`src/rtl/host_pkg.sv`:
```
// Shared encodings for the host access port: command opcodes, target channel
// indices, control-word bit positions and the controller state type.
package host_pkg;

  typedef enum logic [1:0] {
    OP_NOP   = 2'b00,
    OP_WRITE = 2'b01,
    OP_READ  = 2'b10,
    OP_CTRL  = 2'b11
  } op_e;

  localparam int TGT_ICACHE  = 0;
  localparam int TGT_DCACHE  = 1;
  localparam int TGT_REGFILE = 2;
  localparam int TGT_SPARE   = 3;

  // Control commands reuse the address field as a small flag word.
  localparam int CTRL_HALT_BIT    = 0;
  localparam int CTRL_CLR_ERR_BIT = 1;

  typedef enum logic [1:0] {
    IDLE  = 2'b00,
    WRITE = 2'b01,
    READ  = 2'b10,
    DRAIN = 2'b11
  } state_e;

endpackage

```
`src/rtl/rd_align_pipe.sv`:
```
// Delay line that carries read valid/last/channel tag for RD_LAT cycles so the
// tag lines up with the data coming back from the target memories.
module rd_align_pipe #(
  parameter int RD_LAT = 1,
  parameter int TAG_W  = 2
) (
  input  logic             clk,
  input  logic             reset,
  input  logic             in_valid_i,
  input  logic             in_last_i,
  input  logic [TAG_W-1:0] in_tag_i,
  output logic             out_valid_o,
  output logic             out_last_o,
  output logic [TAG_W-1:0] out_tag_o,
  output logic             inflight_o
);

  logic             valid_q [RD_LAT];
  logic             last_q  [RD_LAT];
  logic [TAG_W-1:0] tag_q   [RD_LAT];

  always_ff @(posedge clk) begin
    if (reset) begin
      for (int i = 0; i < RD_LAT; i++) begin
        valid_q[i] <= 1'b0;
        last_q[i]  <= 1'b0;
        tag_q[i]   <= '0;
      end
    end else begin
      valid_q[0] <= in_valid_i;
      last_q[0]  <= in_valid_i & in_last_i;
      tag_q[0]   <= in_tag_i;
      for (int i = 1; i < RD_LAT; i++) begin
        valid_q[i] <= valid_q[i-1];
        last_q[i]  <= last_q[i-1];
        tag_q[i]   <= tag_q[i-1];
      end
    end
  end

  assign out_valid_o = valid_q[RD_LAT-1];
  assign out_last_o  = last_q[RD_LAT-1];
  assign out_tag_o   = tag_q[RD_LAT-1];

  // The output stage is being delivered this cycle; only earlier stages still count as in flight.
  generate
    if (RD_LAT > 1) begin : g_inflight
      logic [RD_LAT-2:0] early_valid;
      for (genvar gi = 0; gi < RD_LAT - 1; gi++) begin : g_early
        assign early_valid[gi] = valid_q[gi];
      end
      assign inflight_o = |early_valid;
    end else begin : g_no_inflight
      assign inflight_o = 1'b0;
    end
  endgenerate

endmodule

```
`src/rtl/host_access_port.sv`:
```
// Host-side access controller: turns loader commands into single or burst
// accesses on the CPU storage channels and holds the core while the host owns them.
module host_access_port
  import host_pkg::*;
#(
  parameter int ADDR_W = 32,
  parameter int DATA_W = 32,
  parameter int N_TGT  = 4,
  parameter int RD_LAT = 1,
  parameter int LEN_W  = 4
) (
  input  logic                     clk,
  input  logic                     reset,
  input  logic                     cmd_valid,
  output logic                     cmd_ready,
  input  logic [1:0]               cmd_op,
  input  logic [$clog2(N_TGT)-1:0] cmd_tgt,
  input  logic [ADDR_W-1:0]        cmd_addr,
  input  logic [LEN_W-1:0]         cmd_len,
  input  logic                     wdata_valid,
  input  logic [DATA_W-1:0]        wdata,
  output logic                     wdata_ready,
  output logic                     rdata_valid,
  output logic [DATA_W-1:0]        rdata,
  output logic                     rdata_last,
  output logic [N_TGT-1:0]         tgt_en,
  output logic                     tgt_we,
  output logic [ADDR_W-1:0]        tgt_addr,
  output logic [DATA_W-1:0]        tgt_wdata,
  input  logic [N_TGT*DATA_W-1:0]  tgt_rdata,
  output logic                     core_halt,
  output logic                     err
);

  localparam int TGT_W = $clog2(N_TGT);

  state_e            state_q, state_d;
  logic [TGT_W-1:0]  tgt_q, tgt_d;
  logic [ADDR_W-1:0] addr_q, addr_d;
  logic [LEN_W-1:0]  cnt_q, cnt_d;
  logic              halt_q, halt_d;
  logic              err_q, err_d;

  logic              wr_beat;
  logic              rd_issue;
  logic              access;
  logic              last_beat;
  logic              set_err;
  logic              clr_err;
  logic              pipe_valid;
  logic              pipe_last;
  logic              pipe_inflight;
  logic [TGT_W-1:0]  pipe_tag;
  logic [DATA_W-1:0] chan_rdata [N_TGT];

  assign wr_beat   = (state_q == WRITE) && wdata_valid;
  assign rd_issue  = (state_q == READ);
  assign access    = wr_beat || rd_issue;
  assign last_beat = (cnt_q == '0);

  always_comb begin
    state_d = state_q;
    tgt_d   = tgt_q;
    addr_d  = addr_q;
    cnt_d   = cnt_q;
    halt_d  = halt_q;
    set_err = 1'b0;
    clr_err = 1'b0;
    case (state_q)
      IDLE: begin
        if (cmd_valid) begin
          case (op_e'(cmd_op))
            OP_WRITE, OP_READ: begin
              tgt_d   = cmd_tgt;
              addr_d  = cmd_addr;
              cnt_d   = cmd_len;
              halt_d  = 1'b1;
              state_d = (op_e'(cmd_op) == OP_WRITE) ? WRITE : READ;
              // Unmapped channels still run the burst so the host protocol stays in step.
              set_err = (int'(cmd_tgt) >= N_TGT);
            end
            OP_CTRL: begin
              halt_d  = cmd_addr[CTRL_HALT_BIT];
              clr_err = cmd_addr[CTRL_CLR_ERR_BIT];
            end
            default: ;
          endcase
        end
      end
      WRITE: begin
        if (wdata_valid) begin
          addr_d = addr_q + ADDR_W'(1);
          if (last_beat) begin
            state_d = IDLE;
          end else begin
            cnt_d = cnt_q - LEN_W'(1);
          end
        end
      end
      READ: begin
        addr_d = addr_q + ADDR_W'(1);
        if (last_beat) begin
          state_d = DRAIN;
        end else begin
          cnt_d = cnt_q - LEN_W'(1);
        end
      end
      DRAIN: begin
        if (!pipe_inflight) begin
          state_d = IDLE;
        end
      end
      default: state_d = IDLE;
    endcase
    if (wdata_valid && (state_q != WRITE)) begin
      set_err = 1'b1;
    end
    err_d = set_err ? 1'b1 : (clr_err ? 1'b0 : err_q);
  end

  always_ff @(posedge clk) begin
    if (reset) begin
      state_q <= IDLE;
      tgt_q   <= '0;
      addr_q  <= '0;
      cnt_q   <= '0;
      halt_q  <= 1'b1;
      err_q   <= 1'b0;
    end else begin
      state_q <= state_d;
      tgt_q   <= tgt_d;
      addr_q  <= addr_d;
      cnt_q   <= cnt_d;
      halt_q  <= halt_d;
      err_q   <= err_d;
    end
  end

  rd_align_pipe #(
    .RD_LAT (RD_LAT),
    .TAG_W  (TGT_W)
  ) u_rd_align (
    .clk         (clk),
    .reset       (reset),
    .in_valid_i  (rd_issue),
    .in_last_i   (last_beat),
    .in_tag_i    (tgt_q),
    .out_valid_o (pipe_valid),
    .out_last_o  (pipe_last),
    .out_tag_o   (pipe_tag),
    .inflight_o  (pipe_inflight)
  );

  generate
    for (genvar gi = 0; gi < N_TGT; gi++) begin : g_chan
      assign tgt_en[gi]     = access && (tgt_q == TGT_W'(gi));
      assign chan_rdata[gi] = tgt_rdata[gi*DATA_W +: DATA_W];
    end
  endgenerate

  // Returns tagged with an unmapped channel read back as zero.
  always_comb begin
    rdata = '0;
    if (pipe_valid && (int'(pipe_tag) < N_TGT)) begin
      rdata = chan_rdata[pipe_tag];
    end
  end

  assign cmd_ready   = (state_q == IDLE);
  assign wdata_ready = (state_q == WRITE);
  assign rdata_valid = pipe_valid;
  assign rdata_last  = pipe_last;
  assign tgt_we      = wr_beat;
  assign tgt_addr    = addr_q;
  assign tgt_wdata   = wr_beat ? wdata : '0;
  assign core_halt   = halt_q;
  assign err         = err_q;

endmodule

```
`config.mk`:
```
export PLATFORM = asap7
export DESIGN_NAME = host_access_port
export DESIGN_NICKNAME = d
export VERILOG_FILES = /design/src/rtl/host_pkg.sv /design/src/rtl/rd_align_pipe.sv /design/src/rtl/host_access_port.sv
export SDC_FILE = /design/constraint.sdc
export NUM_CORES = 1
export LEC_CHECK = 0
export ABC_AREA = 1
export BUFFER_PORTS_ARGS = -buffer_cell BUFx2_ASAP7_75t_R
export CAP_MARGIN = 0
export CORE_MARGIN = 1.2
export CORE_UTILIZATION = 35
export CORNER = WC
export CTS_CLUSTER_SIZE = 40
export DETAILED_ROUTE_END_ITERATION = 8
export GPL_ROUTABILITY_DRIVEN = 0
export GPL_TIMING_DRIVEN = 0
export SLEW_MARGIN = 10
export SYNTH_ARGS = -nofsm -noshare
export SYNTH_HDL_FRONTEND = slang
export SYNTH_HIERARCHICAL = 1
export SYNTH_MINIMUM_KEEP_SIZE = 0
export SYNTH_SLANG_ARGS = --single-unit
export TNS_END_PERCENT = 10
```
`constraint.sdc`:
```
# times in ps, capacitances in fF
create_clock -name clk -period 1140 [get_ports clk]
set_input_delay 57 -clock clk [delete_from_list [all_inputs] [get_ports clk]]
set_output_delay 57 -clock clk [all_outputs]
set_load 3 [all_outputs]
```
==> results of run 1 <==
[report_power, final]
group / total, W / internal [W] / switching (W)
clock: 0.0000257 / 0.0000123 / 0.0000134
combinational: 0.000241 / 0.000105 / 0.000135
sequential: 0.0000853 / 0.0000661 / 0.0000191
[area by class of cell]
cell class	instances	share of cell area (%)
multi-input combinational	555	54.2
timing repair buffer	311	22.3
sequential	46	13.2
buffer	45	3.38
tap	106	3.04
inverter	66	2.94
clock buffer	7	0.902
clock inverter	1	0.0716
tie	1	0.0430
[metrics by stage]
stage / worst slack, ps / power [W] / std cells
2_1_floorplan: 700 / 0.000274 / 713
3_3_place_gp: 650 / 0.000329 / 1129
3_5_place_dp: 651 / 0.000330 / 1129
4_1_cts: 601 / 0.000355 / 1138
5_1_grt: 578 / 0.000367 / 1138
6_report: 609 / 0.000352 / 1138
[per-layer routing]
metal | track usage (%) | share of wire [%]
M7 | 0 | 0
M6 | 0 | 0
M5 | 4.52 | 9.1
M4 | 4.46 | 13
M3 | 18.2 | 40
M2 | 22.7 | 37
[placed cells by master, fill, tap and decap left out]
master / synthesis / routed
BUFx2_ASAP7_75t_R: 38 / 349
OA21x2_ASAP7_75t_R: 193 / 193
NAND3x1_ASAP7_75t_R: 2 / 2
DFFHQNx1_ASAP7_75t_R: 46 / 46
BUFx10_ASAP7_75t_R: 0 / 2
OAI22x1_ASAP7_75t_R: 3 / 3
NOR2x2_ASAP7_75t_R: 1 / 1
XOR2x2_ASAP7_75t_R: 2 / 2
OR3x1_ASAP7_75t_R: 5 / 5
AO21x1_ASAP7_75t_R: 25 / 25
AOI211x1_ASAP7_75t_R: 4 / 4
INVx2_ASAP7_75t_R: 3 / 3
OA22x2_ASAP7_75t_R: 1 / 1
INVx1_ASAP7_75t_R: 61 / 61
NOR3x1_ASAP7_75t_R: 4 / 4
BUFx4_ASAP7_75t_R: 0 / 5
OAI21x1_ASAP7_75t_R: 39 / 39
OA211x2_ASAP7_75t_R: 2 / 2
BUFx6f_ASAP7_75t_R: 1 / 1
NAND2x2_ASAP7_75t_R: 4 / 4
AND4x1_ASAP7_75t_R: 2 / 2
NAND2x1_ASAP7_75t_R: 84 / 84
INVx3_ASAP7_75t_R: 2 / 3
TIELOx1_ASAP7_75t_R: 1 / 1
AND2x2_ASAP7_75t_R: 60 / 60
OR4x1_ASAP7_75t_R: 2 / 2
AOI22x1_ASAP7_75t_R: 2 / 2
BUFx3_ASAP7_75t_R: 6 / 6
AND3x1_ASAP7_75t_R: 12 / 12
NOR2x1_ASAP7_75t_R: 74 / 74
AOI21x1_ASAP7_75t_R: 34 / 34
[worst max-delay path: stages, from the launching register on]
cell and delay [ps]:
DFFHQNx1_ASAP7_75t_R 116, INVx2_ASAP7_75t_R 40, NAND2x2_ASAP7_75t_R 47, NOR2x1_ASAP7_75t_R 50
BUFx2_ASAP7_75t_R 57, AND2x2_ASAP7_75t_R 39, BUFx2_ASAP7_75t_R 36
[state kept, by name, indices dropped and copies added, names as in the netlist]
| register | flops |
|---|---|
| err | 1 |
| tgt_q | 2 |
| core_halt | 1 |
| tgt_addr | 32 |
| state_q | 2 |
| u_rd_align/valid_q | 1 |
| u_rd_align/tag_q | 2 |
| u_rd_align/last_q | 1 |
| cnt_q | 4 |
[cell families after synthesis]
group / share of synthesized area, %
flip-flops: 17.9
AND/OR/NAND/NOR: 30.2
XOR/XNOR: 0.427
AO/OA/AOI/OAI: 42.9
other: 0.0583
buffers and inverters: 8.56
[path summary, 6_finish.rpt]
check            endpoint  slack [ps]  depth (start not counted)
min reg2reg   tgt_addr[6]          95                          1
max reg2reg   tgt_addr[4]         648                          8
min           tgt_addr[0]           5                          3
max          tgt_wdata[6]         609                          6
==> metrics.md, run 1 <==
| Metric | Value |
|---|---|
| Outcome | `complete, no violations` |
| Vias in the first global route | `6933` |
| LEAKAGE | `1390 nW` |
| Data arrival time of the worst path | `474 ps` |
| Yosys cell types | `29` |
| Clock tree from TritonCTS | `done` |
| Nature of the critical path startpoint | `register` |
| Share of final-layout standard cells stronger than drive strength 1 | `61.2%` |
| YS warnings | `33` |
| Post-CTS setup buffers | `0` |
| Post-cts resize count | `0` |
| Average wire length per cell after detail routing | `2.25 um` |
| Clock sinks | `46` |
| Height of the chip | `17.0 um` |
| Endpoint required time on the critical path | `1083 ps` |
| Layout area overhead | `35.6%` |
| Top-level port count | `311` |
| Remaining max-slew budget at the tightest pin | `51.2%` |
| Number of antenna diodes | `0` |
| Detail Route M3 WL | `1030 um` |
| Unrepaired setup endpoints after global routing | `no` |
| M2 wire length | `952 um` |
| Number of clock buffers inserted by TritonCTS | `5` |
| H-tree levels | `2` |
| DR vias | `7564` |
| Post-synthesis area per instance | `0.105 sq um` |
| Standard-cell rows | `53` |
| Max capacitance violation total | `0` |
| Clock Tree Root | `BUFx4_ASAP7_75t_R` |
| TritonRoute pass-1 iters | `4` |
| Final hold violations | `0` |
| Total of flip-flops plus latches after synthesis | `46` |
| Synth top cells by count | `OA21x2_ASAP7_75t_R, NAND2x1_ASAP7_75t_R, NOR2x1_ASAP7_75t_R` |
| Pwr dens | `3460 mW/mm^2` |
| Class of the most critical hold timing path | `in -> reg` |
| Maximum frequency from static timing analysis | `1880 MHz` |
| Critical Setup Path Class | `reg -> out` |
| Area inside the core boundary | `209 sq um` |
| Max Slew Vio Count | `0` |
| Slew at the pin with the worst max-slew slack | `156 ps` |
| Post-layout nets | `1235` |
| M4 wirelength from detailed routing | `345 um` |
| Time the final worst path needs with I/O delays and setup | `531 ps` |
| Post-DRT Antenna Nets | `0` |
| Fraction of post-synthesis cell area in the top cell type by area | `26.2%` |
| Post-synth top area cell | `OA21x2_ASAP7_75t_R` |
| Die W | `17.0 um` |
| Share of synthesized area occupied by flip-flops and latches | `17.9%` |
| Initial standard-cell utilization of the core | `36.0%` |
| Worst R2R Start | `state_q[1]` |
| Area of the die | `291 sq um` |
| Critical Path Source | `state_q[0]` |
| Most common cell in the netlist | `OA21x2_ASAP7_75t_R` |
| Post-route setup TNS | `0 ps` |
| Number of cells produced by synthesis | `713` |
| Wire length of the first global-routing pass | `3690 um` |
| Vias per Instance | `6.65` |
| Final period utilization | `46.6%` |
| Clock tree skew after final layout | `5.98 ps` |
| I/O Buffers | `310` |
| Max Buffers Root-to-Sink | `2` |
| Maximum number of pins on one net before global-route repair | `15` |
| Clock Latency Late Sink | `88 ps` |
| Clock slew seen by the registers of the worst setup and hold paths | `42 ps` |
| Worst IR Drop VDD | `1080 uV` |
| WL final | `2560 um` |
| Cell area after layout | `102 sq um` |
| Number of inserted filler cells in the final layout | `1219` |
| Synth top area cells | `OA21x2_ASAP7_75t_R, DFFHQNx1_ASAP7_75t_R, NAND2x1_ASAP7_75t_R` |
| Share of flip-flops with an asynchronous set or reset after synthesis | `0%` |
| Post-placement cell area | `101 sq um` |
| Syn Nets | `917` |
| GR Util All Layers | `10.1%` |
| Area of the multi-input gates | `55.2 sq um` |
| Total grt overflow | `0` |
| DRC violations left | `0` |
| CP endpoint kind | `output port` |
| Final-layout worst hold slack | `4.85 ps` |
| Maximum fanout encountered on the critical timing path | `10` |
| Hold Crit Start | `cmd_addr[0]` |
| Primary FF master, synth | `DFFHQNx1_ASAP7_75t_R` |
| Number of DRC markers in iteration 0 | `50` |
| Sequential cell area | `13.4 sq um` |
| Cell area after technology mapping | `75.1 sq um` |
| Hold Buf Count CTS | `1` |
| Setup Viol. Count Final | `0` |
| Finished Core Util | `48.8%` |
| DPL Wire Length | `2160 um` |
Note: power is estimated with default switching activity, not from simulation.
==> run 2, diff against run 1 <==
==> constraint.sdc (replaced) <==
# times in ps, capacitances in fF
create_clock -name clk -period 509 [get_ports clk]
set_input_delay 25.45 -clock clk [delete_from_list [all_inputs] [get_ports clk]]
set_output_delay 25.45 -clock clk [all_outputs]
set_load 3 [all_outputs]
==> run 2 against run 1 <==
  * First-iteration DRC count up 4.0%
  * Largest cell class unchanged
  * Via count grew 1.8%
  * Worst setup slack worse by 580 ps
==> metrics.md, run 2 (synthesized netlist as in run 1, its figures left out) <==
| Metric | Value |
|---|---|
| Max Buffers Root-to-Sink | `2 (unchanged)` |
| H-tree levels | `2 (unchanged)` |
| Clock tree from TritonCTS | `done` |
| Flip-flop count of the largest register, all copies and words added | `32 (unchanged)` |
| Outcome | `complete, no violations` |
| Number of placed cells counting well taps | `1129 (unchanged)` |
| Time the final worst path needs with I/O delays and setup | `483 ps` |
| Number of antenna diodes | `0 (unchanged)` |
| Most frequent standard cell in the layout excluding fill and tap cells | `BUFx2_ASAP7_75t_R` |
| WL final | `2580 um (+0.86%)` |
| Clock slew seen by the registers of the worst setup and hold paths | `41 ps (about the same)` |
| Instance count along the most critical hold path | `4 (+1)` |
| GRT M3 Usage | `18.5% (+0.24 points)` |
| CP endpoint kind | `register` |
| Finished Core Util | `49.9% (+1.1 points)` |
| Layout area overhead | `38.8%` |
| Minimum setup slack after placement | `20.0 ps (-631 ps)` |
| Slowest CP cell | `DFFHQNx1_ASAP7_75t_R` |
| Top Usage Layer GRT | `M2` |
| Endpoint required time on the critical path | `574 ps (-509 ps)` |
| Clock Tree Root | `BUFx4_ASAP7_75t_R` |
| Slew at the pin with the worst max-slew slack | `162 ps (+6.03 ps)` |
| Crit-path cells | `INVx2, NAND2x1, AND2x2, INVx2, BUFx3, BUFx3, OAI21x1, NAND2x1, AOI21x1` |
| DR vias | `7700 (+1.8%)` |
| LEAKAGE | `1420 nW (+2.3%)` |
| GR Util All Layers | `10.2% (+0.065 points)` |
| Worst path depth | `9 (+3)` |
| Critical Setup Path Class | `reg -> reg` |
| Clock Latency Late Sink | `88 ps (about the same)` |
| Smallest setup slack after layout | `26.1 ps (-583 ps)` |
| Data arrival time of the worst path | `548 ps (+74 ps)` |
| Filler-free cell count of the finished design | `1170 (+2.8%)` |
| Total buffers and inverters traversed by the critical path | `4 (+1)` |
| Class of the most critical hold timing path | `in -> reg` |
| Number of DRC markers in iteration 0 | `52 (+4.0%)` |
| Clock sinks | `46 (unchanged)` |
| Area inside the core boundary | `209 sq um (unchanged)` |
| Pwr dens | `7610 mW/mm^2 (+120%)` |
| Post-route setup TNS | `0 ps (unchanged)` |
| Maximum number of pins on one net before global-route repair | `15 (unchanged)` |
| Maximum frequency from static timing analysis | `2070 MHz` |
| Post-DRT Antenna Nets | `0 (unchanged)` |
| Share of final-layout standard cells stronger than drive strength 1 | `62.5% (+1.3 points)` |
| Total grt overflow | `0 (unchanged)` |
| Worst IR Drop VDD | `2420 uV (+120%)` |
| Max capacitance violation total | `0 (unchanged)` |
| Area of the die | `291 sq um (unchanged)` |
| Number of clock buffers inserted by TritonCTS | `5 (unchanged)` |
| Setup Viol. Count Final | `0 (unchanged)` |
| Die W | `17.0 um (unchanged)` |
| Maximum fanout encountered on the critical timing path | `10 (unchanged)` |
| DRC violations left | `0 (unchanged)` |
| DPL Wire Length | `2160 um (unchanged)` |
| Most frequent cells in the layout | `BUFx2_ASAP7_75t_R, OA21x2_ASAP7_75t_R, NAND2x1_ASAP7_75t_R` |
| Cell family with the largest share of critical-path delay | `buffers and inverters` |
| Final hold violations | `0 (unchanged)` |
| Vias in the first global route | `7066 (+1.9%)` |
| Remaining max-slew budget at the tightest pin | `49.3% (-1.9 points)` |
| Height of the chip | `17.0 um (unchanged)` |
| Top-level port count | `311 (unchanged)` |
| Final period utilization | `94.9%` |
| Wire length of the first global-routing pass | `3720 um (+0.81%)` |
| Initial standard-cell utilization of the core | `36.0% (unchanged)` |
| I/O Buffers | `310 (unchanged)` |
| M4 track demand over resource | `4.41% (-0.055 points)` |
| Cell area after layout | `104 sq um (+2.3%)` |
| Number of inserted filler cells in the final layout | `1226 (+0.57%)` |
| Standard-cell rows | `53 (unchanged)` |
| Number of cells on the worst reg-to-reg path | `9 (+1)` |
| Clock tree skew after final layout | `5.90 ps (-0.0829 ps)` |
| Vias per Instance | `6.58 (-0.99%)` |
| Unrepaired setup endpoints after global routing | `no` |
| TritonRoute pass-1 iters | `4 (unchanged)` |
| Critical Path Max Stage Delay | `118 ps (+2 ps)` |
| Nature of the critical path startpoint | `register` |
| Post-layout nets | `1267 (+2.6%)` |
| Average wire length per cell after detail routing | `2.21 um (-1.9%)` |
| Max Slew Vio Count | `0 (unchanged)` |
| Grt M2 use | `22.9% (+0.11 points)` |
| Post-placement cell area | `101 sq um (unchanged)` |
## run 2: path summary, 6_finish.rpt
path / start / end / slack (ps)
min reg2reg: tgt_addr[6] / tgt_addr[6] / 95
max reg2reg: state_q[1] / tgt_addr[18] / 26
max: state_q[1] / tgt_addr[18] / 26
min: cmd_addr[10] / tgt_addr[10] / 4
## run 2: through the flow
step	hold slack, ps	power [W]
after floorplan	20.5	0.000613
after global placement	61.1	0.000736
after detailed placement	63.0	0.000738
after CTS	0.478	0.000796
after global routing	1.09	0.000826
final	3.82	0.000793
## run 2: where the power goes
group | switching (W) | internal, W | total, W
sequential | 0.0000423 | 0.000148 | 0.000190
combinational | 0.000305 | 0.000238 | 0.000545
clock | 0.0000301 | 0.0000275 | 0.0000576
total | 0.000377 | 0.000414 | 0.000793
## run 2: cell type report
cell class,count,area (sq um),area share [%]
inverter,66,3.00,2.88
tap,106,3.09,2.97
tie,1,0.0437,0.0420
buffer,45,3.46,3.32
timing repair buffer,343,25.0,24.0
clock inverter,1,0.0729,0.0700
clock buffer,7,0.919,0.882
sequential,46,13.4,12.9
multi-input combinational,555,55.2,53.0
## run 2: metal layers
layer,vias up,wire [um]
M1,3071,-
M2,3894,964
M3,540,1050
M4,193,337
M5,2,233
M6,0,0
M7,-,0
## run 2: worst min-delay path: stages
cell                 delay (ps)
BUFx2_ASAP7_75t_R            23
OA21x2_ASAP7_75t_R           35
NAND2x1_ASAP7_75t_R          18
AOI21x1_ASAP7_75t_R          14
## run 2: repair_timing
item                                    CTS  global route
resized for setup                         0             2
setup buffers                             0             1
hold endpoints to repair                 33             0
hold buffers                             32             0
endpoints found under the setup margin    0            62
==> run 3, diff against run 2 <==
--- a/config.mk
+++ b/config.mk
@@ -6,15 +6,16 @@
 export NUM_CORES = 1
 export LEC_CHECK = 0
 export ABC_AREA = 1
-export BUFFER_PORTS_ARGS = -buffer_cell BUFx2_ASAP7_75t_R
 export CAP_MARGIN = 0
 export CORE_MARGIN = 1.2
 export CORE_UTILIZATION = 35
 export CORNER = WC
 export CTS_CLUSTER_SIZE = 40
 export DETAILED_ROUTE_END_ITERATION = 8
+export DONT_BUFFER_PORTS = 1
 export GPL_ROUTABILITY_DRIVEN = 0
 export GPL_TIMING_DRIVEN = 0
+export PLACE_DENSITY = 0.59
 export SLEW_MARGIN = 10
 export SYNTH_ARGS = -nofsm -noshare
 export SYNTH_HDL_FRONTEND = slang
==> run 3 against run 2 <==
  * Die area stayed put
  * Non-clock buffer count decreased by 266
  * Final cell count decreased by 23%
  * Fmax is 0.48% lower
  * Flip-flop and latch count did not move
  * Worst hold slack got worse by 3.0 ps
  * Core utilization is 9.3 points lower
  * Combinational power down 9.2%
  * Sequential power is essentially flat
  * Clock skew rose by 1.2 ps
  * Worst setup slack worse by 2.3 ps
==> metrics.md, run 3 (synthesized netlist as in run 1, its figures left out) <==
| Metric | Value |
|---|---|
| Unrepaired setup endpoints after global routing | `no` |
| H-tree levels | `2 (unchanged)` |
| Final hold violations | `0 (unchanged)` |
| Post-layout nets | `1001 (-21%)` |
| Critical Setup Path Class | `reg -> reg` |
| Flip-flop count of the largest register, all copies and words added | `32 (unchanged)` |
| Outcome | `complete, no violations` |
| TritonRoute pass-1 iters | `4 (unchanged)` |
| DPL Wire Length | `1950 um (-10%)` |
| Setup Viol. Count Final | `0 (unchanged)` |
| Total grt overflow | `0 (unchanged)` |
| Wire length of the first global-routing pass | `3350 um (-9.8%)` |
| Clock sinks | `46 (unchanged)` |
| DRC violations left | `0 (unchanged)` |
| Endpoint required time on the critical path | `578 ps (+4 ps)` |
| Nature of the critical path startpoint | `register` |
| Vias per Instance | `7.33 (+11%)` |
| Die W | `17.0 um (unchanged)` |
| Share of final-layout standard cells stronger than drive strength 1 | `49.9% (-13 points)` |
| Height of the chip | `17.0 um (unchanged)` |
| Number of DRC markers in iteration 0 | `65 (+25%)` |
| Most frequent cells in the layout | `OA21x2_ASAP7_75t_R, BUFx2_ASAP7_75t_R, NAND2x1_ASAP7_75t_R` |
| Maximum fanout encountered on the critical timing path | `10 (unchanged)` |
| LEAKAGE | `1070 nW (-25%)` |
| Slew at the pin with the worst max-slew slack | `161 ps (-1.15 ps)` |
| Top-level port count | `311 (unchanged)` |
| Maximum number of pins on one net before global-route repair | `15 (unchanged)` |
| Most frequent standard cell in the layout excluding fill and tap cells | `OA21x2_ASAP7_75t_R` |
| Area inside the core boundary | `209 sq um (unchanged)` |
| Data arrival time of the worst path | `554 ps (+7 ps)` |
| WL final | `2350 um (-9.2%)` |
| Average wire length per cell after detail routing | `2.59 um (+17%)` |
| Number of cells on the worst reg-to-reg path | `9 (unchanged)` |
| Number of inserted filler cells in the final layout | `1117 (-8.9%)` |
| Instance count along the most critical hold path | `5 (+1)` |
| Max capacitance violation total | `0 (unchanged)` |
| Layout area overhead | `12.9%` |
| Smallest setup slack after layout | `23.8 ps (-2.31 ps)` |
| Class of the most critical hold timing path | `in -> reg` |
| Minimum setup slack after placement | `15.9 ps (-4.11 ps)` |
| Worst IR Drop VDD | `2420 uV (about the same)` |
| Number of clock buffers inserted by TritonCTS | `5 (unchanged)` |
| Clock Tree Root | `BUFx4_ASAP7_75t_R` |
| Area of the die | `291 sq um (unchanged)` |
| Clock tree from TritonCTS | `done` |
| Maximum frequency from static timing analysis | `2060 MHz (-0.48%)` |
| Clock Latency Late Sink | `89 ps (about the same)` |
| Max Buffers Root-to-Sink | `2 (unchanged)` |
| Vias in the first global route | `6333 (-10%)` |
| Final period utilization | `95.3% (+0.45 points)` |
| Hold worst-path end | `state_q[1]` |
| Register-to-register path setup slack | `24 ps (-2 ps)` |
| GR Util All Layers | `9.16% (-1.1 points)` |
| Standard-cell rows | `53 (unchanged)` |
| Pwr dens | `8740 mW/mm^2 (+15%)` |
| Number of antenna diodes | `0 (unchanged)` |
| I/O Buffers | `0 (-100%)` |
| Endpoint of the worst register-to-register path | `tgt_addr[6]` |
| DR vias | `6629 (-14%)` |
| Remaining max-slew budget at the tightest pin | `49.7% (+0.36 points)` |
| Post-route setup TNS | `0 ps (unchanged)` |
| Time the final worst path needs with I/O delays and setup | `485 ps (+2.31 ps)` |
| Clock slew seen by the registers of the worst setup and hold paths | `41 ps (about the same)` |
| Initial standard-cell utilization of the core | `36.0% (unchanged)` |
| CP endpoint kind | `register` |
| Finished Core Util | `40.6% (-9.3 points)` |
| Max Slew Vio Count | `0 (unchanged)` |
| Final-layout worst hold slack | `0.818 ps (-3.01 ps)` |
| Worst R2R Start | `state_q[1]` |
| Post-DRT Antenna Nets | `0 (unchanged)` |
| Hold Crit Start | `cmd_op[0]` |
| Clock tree skew after final layout | `7.08 ps (+1.18 ps)` |
| Total design power | `0.000741 W (-6.6%)` |
run 3: how the worst max path moves through the flow:
stage	to	slack [ps]	start
3_5_place_dp	tgt_addr[22]	16	state_q[0]
4_1_cts	tgt_addr[5]	6	state_q[0]
2_1_floorplan	tgt_addr[3]	69	state_q[0]
5_1_grt	tgt_addr[22]	2	state_q[0]
6_report	tgt_addr[6]	24	state_q[1]
3_3_place_gp	tgt_addr[22]	18	state_q[0]
run 3: power by group:
| part | total, W | internal [W] | switching [W] |
|---|---|---|---|
| clock network | 0.0000542 | 0.0000229 | 0.0000313 |
| registers | 0.000191 | 0.000148 | 0.0000430 |
| logic | 0.000495 | 0.000201 | 0.000294 |
| total | 0.000741 | 0.000372 | 0.000368 |
run 3: layout make-up:
type / count / area, sq um / share of cell area [%]
Clock buffer: 7 / 0.787 / 0.929
Clock inverter: 1 / 0.102 / 0.120
Timing Repair Buffer: 77 / 5.69 / 6.71
Tie cell: 1 / 0.0437 / 0.0516
Buffer: 45 / 3.46 / 4.08
Inverter: 66 / 2.99 / 3.53
Multi-Input combinational cell: 555 / 55.2 / 65.1
Sequential cell: 46 / 13.4 / 15.8
Tap cell: 106 / 3.09 / 3.65
run 3: critical path: stages, from the launching register on:
cell and delay, ps:
DFFHQNx1_ASAP7_75t_R 118, INVx2_ASAP7_75t_R 40, NAND2x1_ASAP7_75t_R 39, AND2x2_ASAP7_75t_R 46, INVx2_ASAP7_75t_R 31, BUFx2_ASAP7_75t_R 78
OAI21x1_ASAP7_75t_R 26, BUFx2_ASAP7_75t_R 33, AO21x1_ASAP7_75t_R 34, AOI21x1_ASAP7_75t_R 19
run 3: timing repair:
item,4_1_cts,5_1_grt
setup buffers,0,1
gates resized for setup,0,1
setup endpoints to repair,0,12
hold endpoints to repair,46,0
hold buffers,76,0
run 3: metrics by stage:
stage / area [sq um] / cells
after floorplan: 75.1 / 713
after global placement: 78.2 / 819
after detailed placement: 78.2 / 819
after CTS: 84.6 / 903
after global routing: 84.8 / 904
final: 84.8 / 904
run 3: per-layer routing:
layer	routed length, um	GRT usage [%]
M7	0	0
M6	0	0
M5	213	3.61
M4	350	4.14
M3	953	16.9
M2	827	20.4
